==> config.mk <==
export PLATFORM = ihp-sg13g2
export DESIGN_NAME = xadc_drp_responder
export DESIGN_NICKNAME = d
export VERILOG_FILES = /design/src/rtl/xadc_drp_responder.sv
export SDC_FILE = /design/constraint.sdc
export NUM_CORES = 2
export LEC_CHECK = 0
export BUFFER_PORTS_ARGS = -buffer_cell sg13g2_buf_4
export CELL_PAD_IN_SITES_DETAIL_PLACEMENT = 0
export CELL_PAD_IN_SITES_GLOBAL_PLACEMENT = 1
export CORE_ASPECT_RATIO = 1.4
export CORE_MARGIN = 22
export CORE_UTILIZATION = 54
export CTS_CLUSTER_DIAMETER = 80
export DETAILED_ROUTE_END_ITERATION = 12
export MAX_ROUTING_LAYER = Metal4
export PLACE_DENSITY_LB_ADDON = 0.3
export SLEW_MARGIN = 40
export SYNTH_ARGS = -nofsm -noshare
export SYNTH_HDL_FRONTEND = slang
export SYNTH_SLANG_ARGS = --single-unit
export TNS_END_PERCENT = 50
==> constraint.sdc <==
create_clock -name clk -period 1.6 [get_ports clk]
set_clock_uncertainty 0.1 [all_clocks]
set_input_delay 0.08 -clock clk [delete_from_list [all_inputs] [get_ports clk]]
set_output_delay 0.08 -clock clk [all_outputs]
set_load 0.02 [all_outputs]
==> src/rtl/xadc_drp_responder.sv <==
// DRP slave emulating the XADC register file: status registers are fed from a
// sample stream, config registers are read/write over DRP with fixed latency.
module xadc_drp_responder #(
  parameter int          READ_LATENCY = 4,
  parameter logic [15:0] CFG_RESET    = 16'h0000
) (
  input  logic        clk,
  input  logic        reset,
  input  logic [6:0]  daddr,
  input  logic        den,
  input  logic        dwe,
  input  logic [15:0] di,
  output logic [15:0] dout,
  output logic        drdy,
  output logic        busy,
  input  logic        sample_valid,
  input  logic [4:0]  sample_ch,
  input  logic [15:0] sample_data,
  output logic        eoc,
  output logic [4:0]  channel,
  output logic        proto_err
);

  typedef enum logic [1:0] {
    ST_IDLE = 2'd0,
    ST_WAIT = 2'd1,
    ST_RESP = 2'd2
  } state_t;

  localparam logic [3:0] CNT_INIT   = 4'(READ_LATENCY - 1);
  localparam bit         SKIP_WAIT  = (READ_LATENCY <= 1);

  state_t      state;
  state_t      state_next;
  logic [3:0]  cnt;
  logic [3:0]  cnt_next;
  logic        accept;
  logic        is_write;
  logic [15:0] rdata;
  logic [15:0] rd_value;
  logic [15:0] status_q [32];
  logic [15:0] cfg_q    [64];

  always_ff @(posedge clk or negedge reset) begin
    if (!reset) begin
      state <= ST_IDLE;
      cnt   <= 4'd0;
    end else begin
      state <= state_next;
      cnt   <= cnt_next;
    end
  end

  // cnt holds the number of WAIT cycles still to run, including the current one
  always_comb begin
    state_next = state;
    cnt_next   = cnt;
    accept     = 1'b0;
    busy       = 1'b0;
    drdy       = 1'b0;
    case (state)
      ST_IDLE: begin
        if (den) begin
          accept     = 1'b1;
          cnt_next   = CNT_INIT;
          state_next = SKIP_WAIT ? ST_RESP : ST_WAIT;
        end
      end
      ST_WAIT: begin
        busy = 1'b1;
        if (cnt <= 4'd1) begin
          state_next = ST_RESP;
        end else begin
          cnt_next = cnt - 4'd1;
        end
      end
      ST_RESP: begin
        busy       = 1'b1;
        drdy       = 1'b1;
        state_next = ST_IDLE;
      end
      default: begin
        state_next = ST_IDLE;
      end
    endcase
  end

  always_comb begin
    rd_value = 16'h0000;
    if (daddr[6]) begin
      rd_value = cfg_q[daddr[5:0]];
    end else if (!daddr[5]) begin
      rd_value = status_q[daddr[4:0]];
    end
  end

  assign dout = (drdy && !is_write) ? rdata : 16'h0000;

  // rdata is captured from the pre-edge register contents, so a sample landing
  // on the same edge is not visible to this read
  always_ff @(posedge clk or negedge reset) begin
    if (!reset) begin
      rdata     <= 16'h0000;
      is_write  <= 1'b0;
      proto_err <= 1'b0;
    end else begin
      if (accept) begin
        rdata    <= dwe ? 16'h0000 : rd_value;
        is_write <= dwe;
      end
      if (den && (state != ST_IDLE)) begin
        proto_err <= 1'b1;
      end
    end
  end

  always_ff @(posedge clk or negedge reset) begin
    if (!reset) begin
      eoc     <= 1'b0;
      channel <= 5'd0;
    end else begin
      eoc <= sample_valid;
      if (sample_valid) begin
        channel <= sample_ch;
      end
    end
  end

  always_ff @(posedge clk or negedge reset) begin
    if (!reset) begin
      for (int i = 0; i < 32; i++) begin
        status_q[i] <= 16'h0000;
      end
    end else if (sample_valid) begin
      status_q[sample_ch] <= sample_data;
    end
  end

  always_ff @(posedge clk or negedge reset) begin
    if (!reset) begin
      for (int i = 0; i < 64; i++) begin
        cfg_q[i] <= CFG_RESET;
      end
    end else if (accept && dwe && daddr[6]) begin
      cfg_q[daddr[5:0]] <= di;
    end
  end

endmodule

==> ihp-sg13g2_excerpts/config.mk <==
# Excerpt of ihp-sg13g2/config.mk
# The design's config.mk overrides what is set with ?=.
export DONT_USE_CELLS += \
sg13g2_lgcp_1 \
sg13g2_sighold \
sg13g2_slgcp_1 \
sg13g2_dfrbp_2
export IO_PLACER_V ?= Metal2
export IO_PLACER_H ?= Metal3
export MIN_ROUTING_LAYER    ?= Metal2
export MAX_ROUTING_LAYER    ?= Metal5
==> ihp-sg13g2_excerpts/tech.lef <==
# Excerpt of ihp-sg13g2/lef/sg13g2_tech.lef
LAYER Metal2
  TYPE ROUTING ;
  DIRECTION VERTICAL ;
  PITCH 0.48 ;
  WIDTH 0.20 ;
END Metal2
LAYER Metal3
  TYPE ROUTING ;
  DIRECTION HORIZONTAL ;
  PITCH 0.42 ;
  WIDTH 0.20 ;
END Metal3
LAYER Metal4
  TYPE ROUTING ;
  DIRECTION VERTICAL ;
  PITCH 0.48 ;
  WIDTH 0.20 ;
END Metal4
LAYER Metal5
  TYPE ROUTING ;
  DIRECTION HORIZONTAL ;
  PITCH 0.42 ;
  WIDTH 0.20 ;
END Metal5
# Excerpt of ihp-sg13g2/lef/sg13g2_stdcell.lef
SITE CoreSite
  CLASS CORE ;
  SIZE 0.48 BY 3.78 ;
END CoreSite
==> ihp-sg13g2_excerpts/setRC.tcl <==
# Excerpt of ihp-sg13g2/setRC.tcl
# kohm/um and pF/um, for estimates until the routed wires are extracted.
set_layer_rc -layer Metal2 -resistance 2.53519E-03 -capacitance 1.69121E-04
set_layer_rc -layer Metal3 -resistance 1.54329E-03 -capacitance 1.82832E-04
set_layer_rc -layer Metal4 -resistance 6.31424E-04 -capacitance 1.66454E-04
set_layer_rc -layer Metal5 -resistance 6.84051E-04 -capacitance 8.57431E-05
set_wire_rc -signal -resistance 2.07259E-03 -capacitance 1.73072E-04
set_wire_rc -clock -resistance 2.48603E-03 -capacitance 1.44812E-04
==> ihp-sg13g2_excerpts/cells.lib <==
/* Parts of the Liberty data used for synthesis and timing (excerpt, values as in the source). It
   holds, for a selection of cell families, the type with the most instances after synthesis. It
   also covers part of the worst setup path after synthesis. Some of that path's arcs have their
   delay table, with only the index points near the path's slews and loads. Of an arc's conditions,
   only those that set its delay on the path are kept. Other cells, attributes and tables are
   omitted. */
/* ihp-sg13g2/lib/sg13g2_stdcell_typ_1p20V_25C.lib */
library (sg13g2_stdcell_typ_1p20V_25C) {
  delay_model : table_lookup;
  capacitive_load_unit (1,pf);
  leakage_power_unit : "1pW";
  time_unit : "1ns";
  voltage_unit : "1V";
  nom_temperature : 25;
  nom_voltage : 1.2;
  operating_conditions (sg13g2_stdcell_typ_1p20V_25C) {
    process : 1;
    temperature : 25;
    voltage : 1.2;
  }
  lu_table_template (TIMING_DELAY_7x7ds1) {
    variable_1 : input_net_transition;
    variable_2 : total_output_net_capacitance;
  }
  cell (sg13g2_a22oi_1) {
    area : 10.8486;
    cell_leakage_power : 138.865;
    pin (Y) {
      direction : "output";
      function : "!((A1*A2)+(B1*B2))";
    }
    pin (A1) {
      direction : "input";
      capacitance : 0.00310361;
    }
    pin (A2) {
      direction : "input";
      capacitance : 0.00309569;
    }
    pin (B1) {
      direction : "input";
      capacitance : 0.00303787;
    }
    pin (B2) {
      direction : "input";
      capacitance : 0.00301539;
    }
  }
  cell (sg13g2_buf_1) {
    area : 7.2576;
    cell_leakage_power : 110.317;
    pin (X) {
      direction : "output";
      function : "A";
    }
    pin (A) {
      direction : "input";
      capacitance : 0.00226339;
    }
  }
  cell (sg13g2_buf_16) {
    area : 45.36;
    pin (X) {
      direction : "output";
      function : "A";
      timing () {
        related_pin : "A";
        timing_sense : positive_unate;
        timing_type : combinational;
        cell_rise (TIMING_DELAY_7x7ds1) {
          index_1 ("0.0186, 0.0966, 0.174");
          index_2 ("0.001, 0.3744");
          values ( \
            "0.0559696, 0.129942", \
            "0.09361, 0.168776", \
            "0.118026, 0.195208" \
          );
        }
      }
    }
    pin (A) {
      direction : "input";
      capacitance : 0.0170499;
    }
  }
  cell (sg13g2_buf_8) {
    area : 23.5872;
    pin (X) {
      direction : "output";
      function : "A";
      timing () {
        related_pin : "A";
        timing_sense : positive_unate;
        timing_type : combinational;
        cell_rise (TIMING_DELAY_7x7ds1) {
          index_1 ("0.0186, 0.0966");
          index_2 ("0.001, 0.1872");
          values ( \
            "0.0558704, 0.128711", \
            "0.0936785, 0.167695" \
          );
        }
      }
    }
    pin (A) {
      direction : "input";
      capacitance : 0.00856578;
    }
  }
  cell (sg13g2_dfrbpq_1) {
    area : 48.9888;
    cell_leakage_power : 510.516;
    pin (Q) {
      direction : "output";
      function : "IQ";
      timing () {
        related_pin : "CLK";
        timing_sense : non_unate;
        timing_type : rising_edge;
        cell_fall (TIMING_DELAY_7x7ds1) {
          index_1 ("0.0186, 0.0966");
          index_2 ("0.001, 0.0234");
          values ( \
            "0.154285, 0.209118", \
            "0.191894, 0.246853" \
          );
        }
      }
    }
    pin (CLK) {
      direction : "input";
      capacitance : 0.00276968;
    }
    pin (D) {
      direction : "input";
      capacitance : 0.00141962;
    }
    pin (RESET_B) {
      direction : "input";
      capacitance : 0.00508666;
    }
    ff (IQ,IQN) {
      clear : "RESET_B'";
      clocked_on : "CLK";
      next_state : "D";
    }
  }
  cell (sg13g2_mux2_1) {
    area : 18.144;
    cell_leakage_power : 246.339;
    pin (X) {
      direction : "output";
      function : "(!S*A0)+(S*A1)";
      timing () {
        related_pin : "S";
        timing_sense : negative_unate;
        timing_type : combinational;
        when : "(A0 * !A1)";
        cell_fall (TIMING_DELAY_7x7ds1) {
          index_1 ("0.0186, 0.0966");
          index_2 ("0.001, 0.0234");
          values ( \
            "0.138607, 0.204684", \
            "0.171992, 0.237997" \
          );
        }
      }
    }
    pin (A0) {
      direction : "input";
      capacitance : 0.00278055;
    }
    pin (A1) {
      direction : "input";
      capacitance : 0.00288461;
    }
    pin (S) {
      direction : "input";
      capacitance : 0.00505031;
    }
  }
  cell (sg13g2_nand2_2) {
    area : 10.8864;
    pin (Y) {
      direction : "output";
      function : "!(A*B)";
      timing () {
        related_pin : "B";
        timing_sense : negative_unate;
        timing_type : combinational;
        cell_fall (TIMING_DELAY_7x7ds1) {
          index_1 ("0.0186, 0.0966");
          index_2 ("0.001, 0.0468");
          values ( \
            "0.0335398, 0.133185", \
            "0.0573555, 0.170153" \
          );
        }
      }
    }
    pin (A) {
      direction : "input";
      capacitance : 0.00559162;
    }
    pin (B) {
      direction : "input";
      capacitance : 0.00571313;
    }
  }
  cell (sg13g2_nor3_2) {
    area : 16.3296;
    pin (Y) {
      direction : "output";
      function : "!(A+B+C)";
      timing () {
        related_pin : "C";
        timing_sense : negative_unate;
        timing_type : combinational;
        cell_rise (TIMING_DELAY_7x7ds1) {
          index_1 ("0.0186, 0.0966");
          index_2 ("0.001, 0.0468, 0.078");
          values ( \
            "0.0462979, 0.253526, 0.390759", \
            "0.0695274, 0.282839, 0.420789" \
          );
        }
      }
    }
    pin (A) {
      direction : "input";
      capacitance : 0.00575969;
    }
    pin (B) {
      direction : "input";
      capacitance : 0.0057518;
    }
    pin (C) {
      direction : "input";
      capacitance : 0.00557185;
    }
  }
  cell (sg13g2_o21ai_1) {
    area : 9.072;
    cell_leakage_power : 126.64;
    pin (Y) {
      direction : "output";
      function : "!((A1+A2)*B1)";
    }
    pin (A1) {
      direction : "input";
      capacitance : 0.00337155;
    }
    pin (A2) {
      direction : "input";
      capacitance : 0.0033406;
    }
    pin (B1) {
      direction : "input";
      capacitance : 0.00320963;
    }
  }
}
## Word level (Yosys, flattened, before mapping)

Index checks and enable logic that the tools add are counted.

- Bits in latches: 0
- Memory bits (writable): 0
- Bits in registers: 1566
- Bits of input ports: 49
- Bits in read-only memories: 0
- Memories kept: 0
- Output and inout bits: 25
- Word-level logic and storage cells: 157

- Muxes and demuxes: 26
- Magnitude comparators: 6
- Bitwise gates (word level): 3
- $add $sub $neg: 1
- Shift operators: 0
- Divide/modulo/power cells: 0
- Reduce and logical (&&, ||, !) cells: 13
- Eq/ne operators: 5
- Multiply operators: 0

Operators by type and width:

| kind | number |
|---|---|
| bitwise mux 1024 bit | 1 |
| bitwise mux 512 bit | 1 |
| two-way mux 16 bit | 10 |
| binary-select mux 16 bit (select 6 bit) | 1 |
| demux 16 bit (select 6 bit) | 1 |
| binary-select mux 16 bit (select 5 bit) | 1 |
| demux 16 bit (select 5 bit) | 1 |
| greater-or-equal comparator 6 bit, second input constant | 2 |
| inverter 5 -> 6 bit | 2 |
| two-way mux 4 bit | 2 |
| one-hot mux 4 bit (2 select lines) | 1 |
| greater-or-equal comparator 7 bit, second input constant | 1 |
| < comparator 7 x 1 -> 1 bit, second input constant | 1 |
| inverter 6 -> 7 bit | 1 |
| logical AND 1 bit | 6 |
| < comparator 6 x 1 -> 1 bit, second input constant | 1 |
| != test 2 bit, second input constant | 3 |
| less-or-equal comparator 4 x 1 -> 1 bit, second input constant | 1 |
| two-way mux 1 bit | 4 |
| two-way mux 2 bit | 2 |
| one-hot mux 2 bit (2 select lines) | 1 |
| nonzero test 2 bit | 2 |
| subtractor 4 x 1 -> 4 bit, second input constant | 1 |
| AND reduction 3 bit | 1 |
| 6 further kinds | 6 |

## Depth between registers and ports, before layout

- Depth in word-level cells: 7
- Mapped depth: 12
- Mapped depth without buffers: 7

## Worst setup path after synthesis

Ideal clock, no wire load.

- Kind: register to register
- Start: reg state[0]
- End: reg cfg_q[917] (netlist bit)
- Buffers on the path: 4
- Required time: 1378 ps
- Period minus slack after synthesis: 1380 ps
- Data arrival time: 1158 ps
- Setup slack: 220 ps
- Cell stages (with the launch flop): 11
- Library setup time: 122 ps
- Cell sequence: dfrbpq_1 > buf_8 > nor2_2 > nand2_2 > nor3_2 > nand2_2 > buf_8 > nor2_2 > buf_8 > buf_16 > mux2_1

- Word-level cells in the longest chain between the ends: 4

RTL lines:

| what | RTL line | source |
|---|---|---|
| start: declaration | 33 | `state_t state;` |
| start signal: assignment | 49 | `state <= state_next;` |
| zero test 2 bit | 61 | `case (state)` |
| two-way mux 1 bit | 61 |  |
| logical AND 1 bit (2 in a row) | 144 | `end else if (accept && dwe && daddr[6]) begin` |
| end signal: indexed assignment | 145 | `cfg_q[daddr[5:0]] <= di;` |
| end: declaration | 42 | `logic [15:0] cfg_q [64];` |

Every way passes these cells.
A chain may end at the register's enable or synchronous reset.

## Worst setup path in the final report

- Start: in daddr[1]
- End: reg rdata[3]

- Word-level cells in the longest chain between the ends: 7
- Elaborated cells on any way between the ends: 11
- Those cells by class: mux (9); bitwise (2)

RTL lines:

| what | RTL line | source |
|---|---|---|
| start: declaration | 9 | `input logic [6:0] daddr,` |
| inverter 5 -> 6 bit (implied by the code) | 93 | `rd_value = status_q[daddr[4:0]];` |
| binary-select mux 16 bit (select 5 bit) | 93 |  |
| two-way mux 16 bit (implied by the code) (2 in a row) | 93 |  |
| two-way mux 16 bit | 92 | `end else if (!daddr[5]) begin` |
| two-way mux 16 bit (*) | 90 | `if (daddr[6]) begin` |
| two-way mux 16 bit (*) | 108 | `rdata <= dwe ? 16'h0000 : rd_value;` |
| end signal: assignment | 108 |  |
| end: declaration | 39 | `logic [15:0] rdata;` |

Mark *: on every way between the ends. The rest lies on a longest branch, timed or not. The select of a mux whose other input is x is not followed.

## Cells and area after synthesis, for the excerpt's cell types

Instances and area:

| library cell | number | area (um^2) |
|---|---|---|
| mux2_1 | 1833 | 33258.0 |
| dfrbpq_1 | 1566 | 76716.5 |
| a22oi_1 | 265 | 2874.9 |
| buf_1 | 207 | 1502.3 |
| o21ai_1 | 163 | 1478.7 |
| buf_8 | 159 | 3750.4 |
| buf_16 | 53 | 2404.1 |
| nand2_2 | 30 | 326.6 |
| nor3_2 | 2 | 32.7 |
| other types (24) | 1050 | 14397.3 |
| total | 5328 | 136741.3 |

## Worst setup path after synthesis, arc by arc

Ideal clock, no wire load.

- Kind: register to register
- Launch clock arrival: 0.0000 ns

Arcs:

| library cell | pins | edges | input transition (ns) | fanout | output load (pF) | cell delay (ns) | output arrival (ns) |
|---|---|---|---|---|---|---|---|
| dfrbpq_1 | CLK to Q | rise to fall | 0.0000 | 1 | 0.0084 | 0.1635 | 0.1635 |
| buf_8 | A to X | fall to fall | 0.0358 | 5 | 0.0171 | 0.0769 | 0.2404 |
| nor2_2 | A to Y | fall to rise | 0.0226 | 4 | 0.0153 | 0.0834 | 0.3238 |
| nand2_2 | B to Y | rise to fall | 0.0805 | 2 | 0.0090 | 0.0715 | 0.3953 |
| nor3_2 | C to Y | fall to rise | 0.0447 | 5 | 0.0284 | 0.1794 | 0.5747 |
| nand2_2 | A to Y | rise to fall | 0.2117 | 1 | 0.0084 | 0.0895 | 0.6642 |
| buf_8 | A to X | fall to fall | 0.0679 | 8 | 0.0464 | 0.1027 | 0.7668 |
| nor2_2 | A to Y | fall to rise | 0.0342 | 1 | 0.0087 | 0.0676 | 0.8344 |
| buf_8 | A to X | rise to rise | 0.0792 | 7 | 0.0479 | 0.1038 | 0.9382 |
| buf_16 | A to X | rise to rise | 0.0394 | 10 | 0.0510 | 0.0760 | 1.0142 |
| mux2_1 | S to X | rise to fall | 0.0275 | 1 | 0.0014 | 0.1437 | 1.1579 |

- Data arrival time: 1.1579 ns
- Required time: 1.3777 ns
- Setup slack: 0.2198 ns

==> run metrics <==
synthesized area per cell 25.7 sq um; Post-Syn Nets 5377; CTS tree done; Hold WC Path Type input pin to register; post-DR vias/cell 7.76; Layout Utilization 63.2%; crit end category register; Synth cell types 33; Worst Hold Launch daddr[5]; vias in the first global route 53300; num rows 157; Longest Clk Path Bufs 4; synth top area cells dfrbpq_1, mux2_1, mux4_1; Well Taps 0; Clock Latency Late Sink 450 ps; Die ar. 300000 sq um; commonest non-fill, non-tap cell in the layout mux2_1; Tightest Pin Transition 531 ps; routability cong. 0.673; initial core utilization 54.2%; CTS root buf buf_16; number of buffers created by CTS 245; crit path time final 1680 ps; failing checks fanout limit, setup timing; Clk pin slew, worst setup/hold paths 30 ps; sequential fraction of the synthesis area 56.1%; Synth Instances 5328; max-fanout violation count 1; pin count of the biggest net entering global routing 17; initial antenna violation count 3; ANT nets after route 0; Max FO, Critical Path 8; CP Data Arrival Time 1890 ps; # diodes 0; ys flop type dfrbpq_1; port bufs 73; Yosys top cell area share 56.1%; via count 51600; Ports 74; worst rel slew slack 78.8%; most frequent cells in the layout mux2_1, dfrbpq_1, buf_1; fin crit share 105%; Critical Path RT 1810 ps; Layout Nets 6698; Compound-Gate Fraction of Synth Area 5.85%; largest family of logic cells by synthesized area multiplexers; top cell type by total area after synthesis dfrbpq_1; status finished with violations; xor-xnor portion of the synthesized cell area 0%; Iteration-0 DRC Markers 4137; final wirelength 340 mm; simple-gate share of the synthesized area 2.82%; routed len/inst 51.1 um; height of the die 639 um; clock sink count 1566; first-pass GRT wire length 478 mm; VDD IR-drop max 46.6 mV; #FFs+latches synth 1566; P&R area growth vs syn 16.6%; DR DRC count 0; Power Density 642 nW/um^2; H-tree Lvls 5; setup ws final -77.9 ps; post-DP HPWL 261 mm; First-pass DRT Iterations 6; core area 252000 sq um; unrepaired setup endpoints after global routing yes; Tot GR Track Use 19.7%; CP Launch Point daddr[1]; Hold Violations, Final 0; GRT overflow 0; Max Fclk 596 MHz; Final Max Slew Viols 0; Ys Warns 1; Mapped Area 137000 sq um; fraction of layout cells with a size suffix above 1 18.7%; final setup vio count 61; die width 469 um; Max Cap Viol 0; dpl ws -827 ps; Leak 7240 nW; Crit Path Class input pin to register; Setup crit start kind input pin; mux contribution to synthesized area 27.7%; reg2reg start cfg_q[214]
worst paths after layout:
| kind | to | slack, ps | cells after the start |
|---|---|---|---|
| max | rdata[3] | -80 | 11 |
| min | rdata[5] | 120 | 5 |
| max reg2reg | rdata[6] | -60 | 8 |
| min reg2reg | cnt[3] | 180 | 2 |
| max in group asynchronous | cfg_q[296] | 430 | 6 |
| min in group asynchronous | cfg_q[746] | 190 | 2 |
kinds of logic (layout without fill, tap and decap cells):
logic type | count (synthesis) | after routing
simple gates | 433 | 433
compound gates | 718 | 718
buf+inv | 657 | 1981
flops | 1566 | 1566
mux | 1954 | 1954
routing by layer:
metal | vias to the layer above | wire length [um] | track usage, %
Metal3 | 2077 | 141000 | 21.0
Metal5 | - | 0 | -
Metal4 | 0 | 25100 | 1.73
Metal2 | 25900 | 174000 | 36.1
Metal1 | 23600 | - | -
cell usage after synthesis, types with 30 or more instances:
cell      count
buf_8       159
buf_2       118
nor2_2       45
dfrbpq_1   1566
a22oi_1     265
and2_1       43
a21oi_1      98
buf_1       207
buf_16       53
nand2_1      76
mux2_1     1833
nor2_1      115
a221oi_1    177
nand2b_1     31
nand2_2      30
buf_4       101
mux4_1      121
o21ai_1     163
through the flow:
stage	hold WS, ps	std cells	area [sq um]	TNS, ps	total power [W]
global route	21.2	6652	159000	-4050	0.104
CTS	1.59	6624	159000	-76.3	0.102
global placement	160	6318	146000	-184290	0.0675
floorplan	12.2	5328	137000	0	0.0641
detailed placement	166	6324	146000	-190560	0.0677
finish	122	6652	159000	-1330	0.102
cell type report:
type                       instances  area, sq um
inverter                          19          111
clock buffer                     249        11300
clock inverter                     1         7.26
multi-input combinational       3105        49900
fill                           11100        92700
timing repair buffer            1712        21400
sequential                      1566        76700
what timing repair did:
| action | in CTS | in global routing |
|---|---|---|
| hold buffers | 48 | 0 |
| gates resized for setup | 26 | 78 |
| setup endpoints to repair | 24 | 328 |
| hold endpoints to repair | 958 | 0 |
| pin swaps | 11 | 51 |
| setup buffers | 4 | 31 |
critical path, cell delays in order:
cell and delay [ps]:
buf_4 140, buf_2 140, and2_1 190, buf_4 220
a221oi_1 120, a221oi_1 370, o21ai_1 150, buf_2 150
and2_1 90, and4_1 100, o21ai_1 100
flip-flops by register name, indices dropped and copies added (netlist names):
name,flops
channel,5
eoc,1
proto_err,1
cfg_q,1024
cnt,4
status_q,512
rdata,16
is_write,1
state,2
report_power, final:
part,total (W),switching [W],internal [W]
clock,0.0346,0.0119,0.0226
combinational,0.00825,0.00394,0.00431
sequential,0.0595,0.00141,0.0581
total,0.102,0.0173,0.0850
No activity file was read; power rests on OpenSTA's default activity.
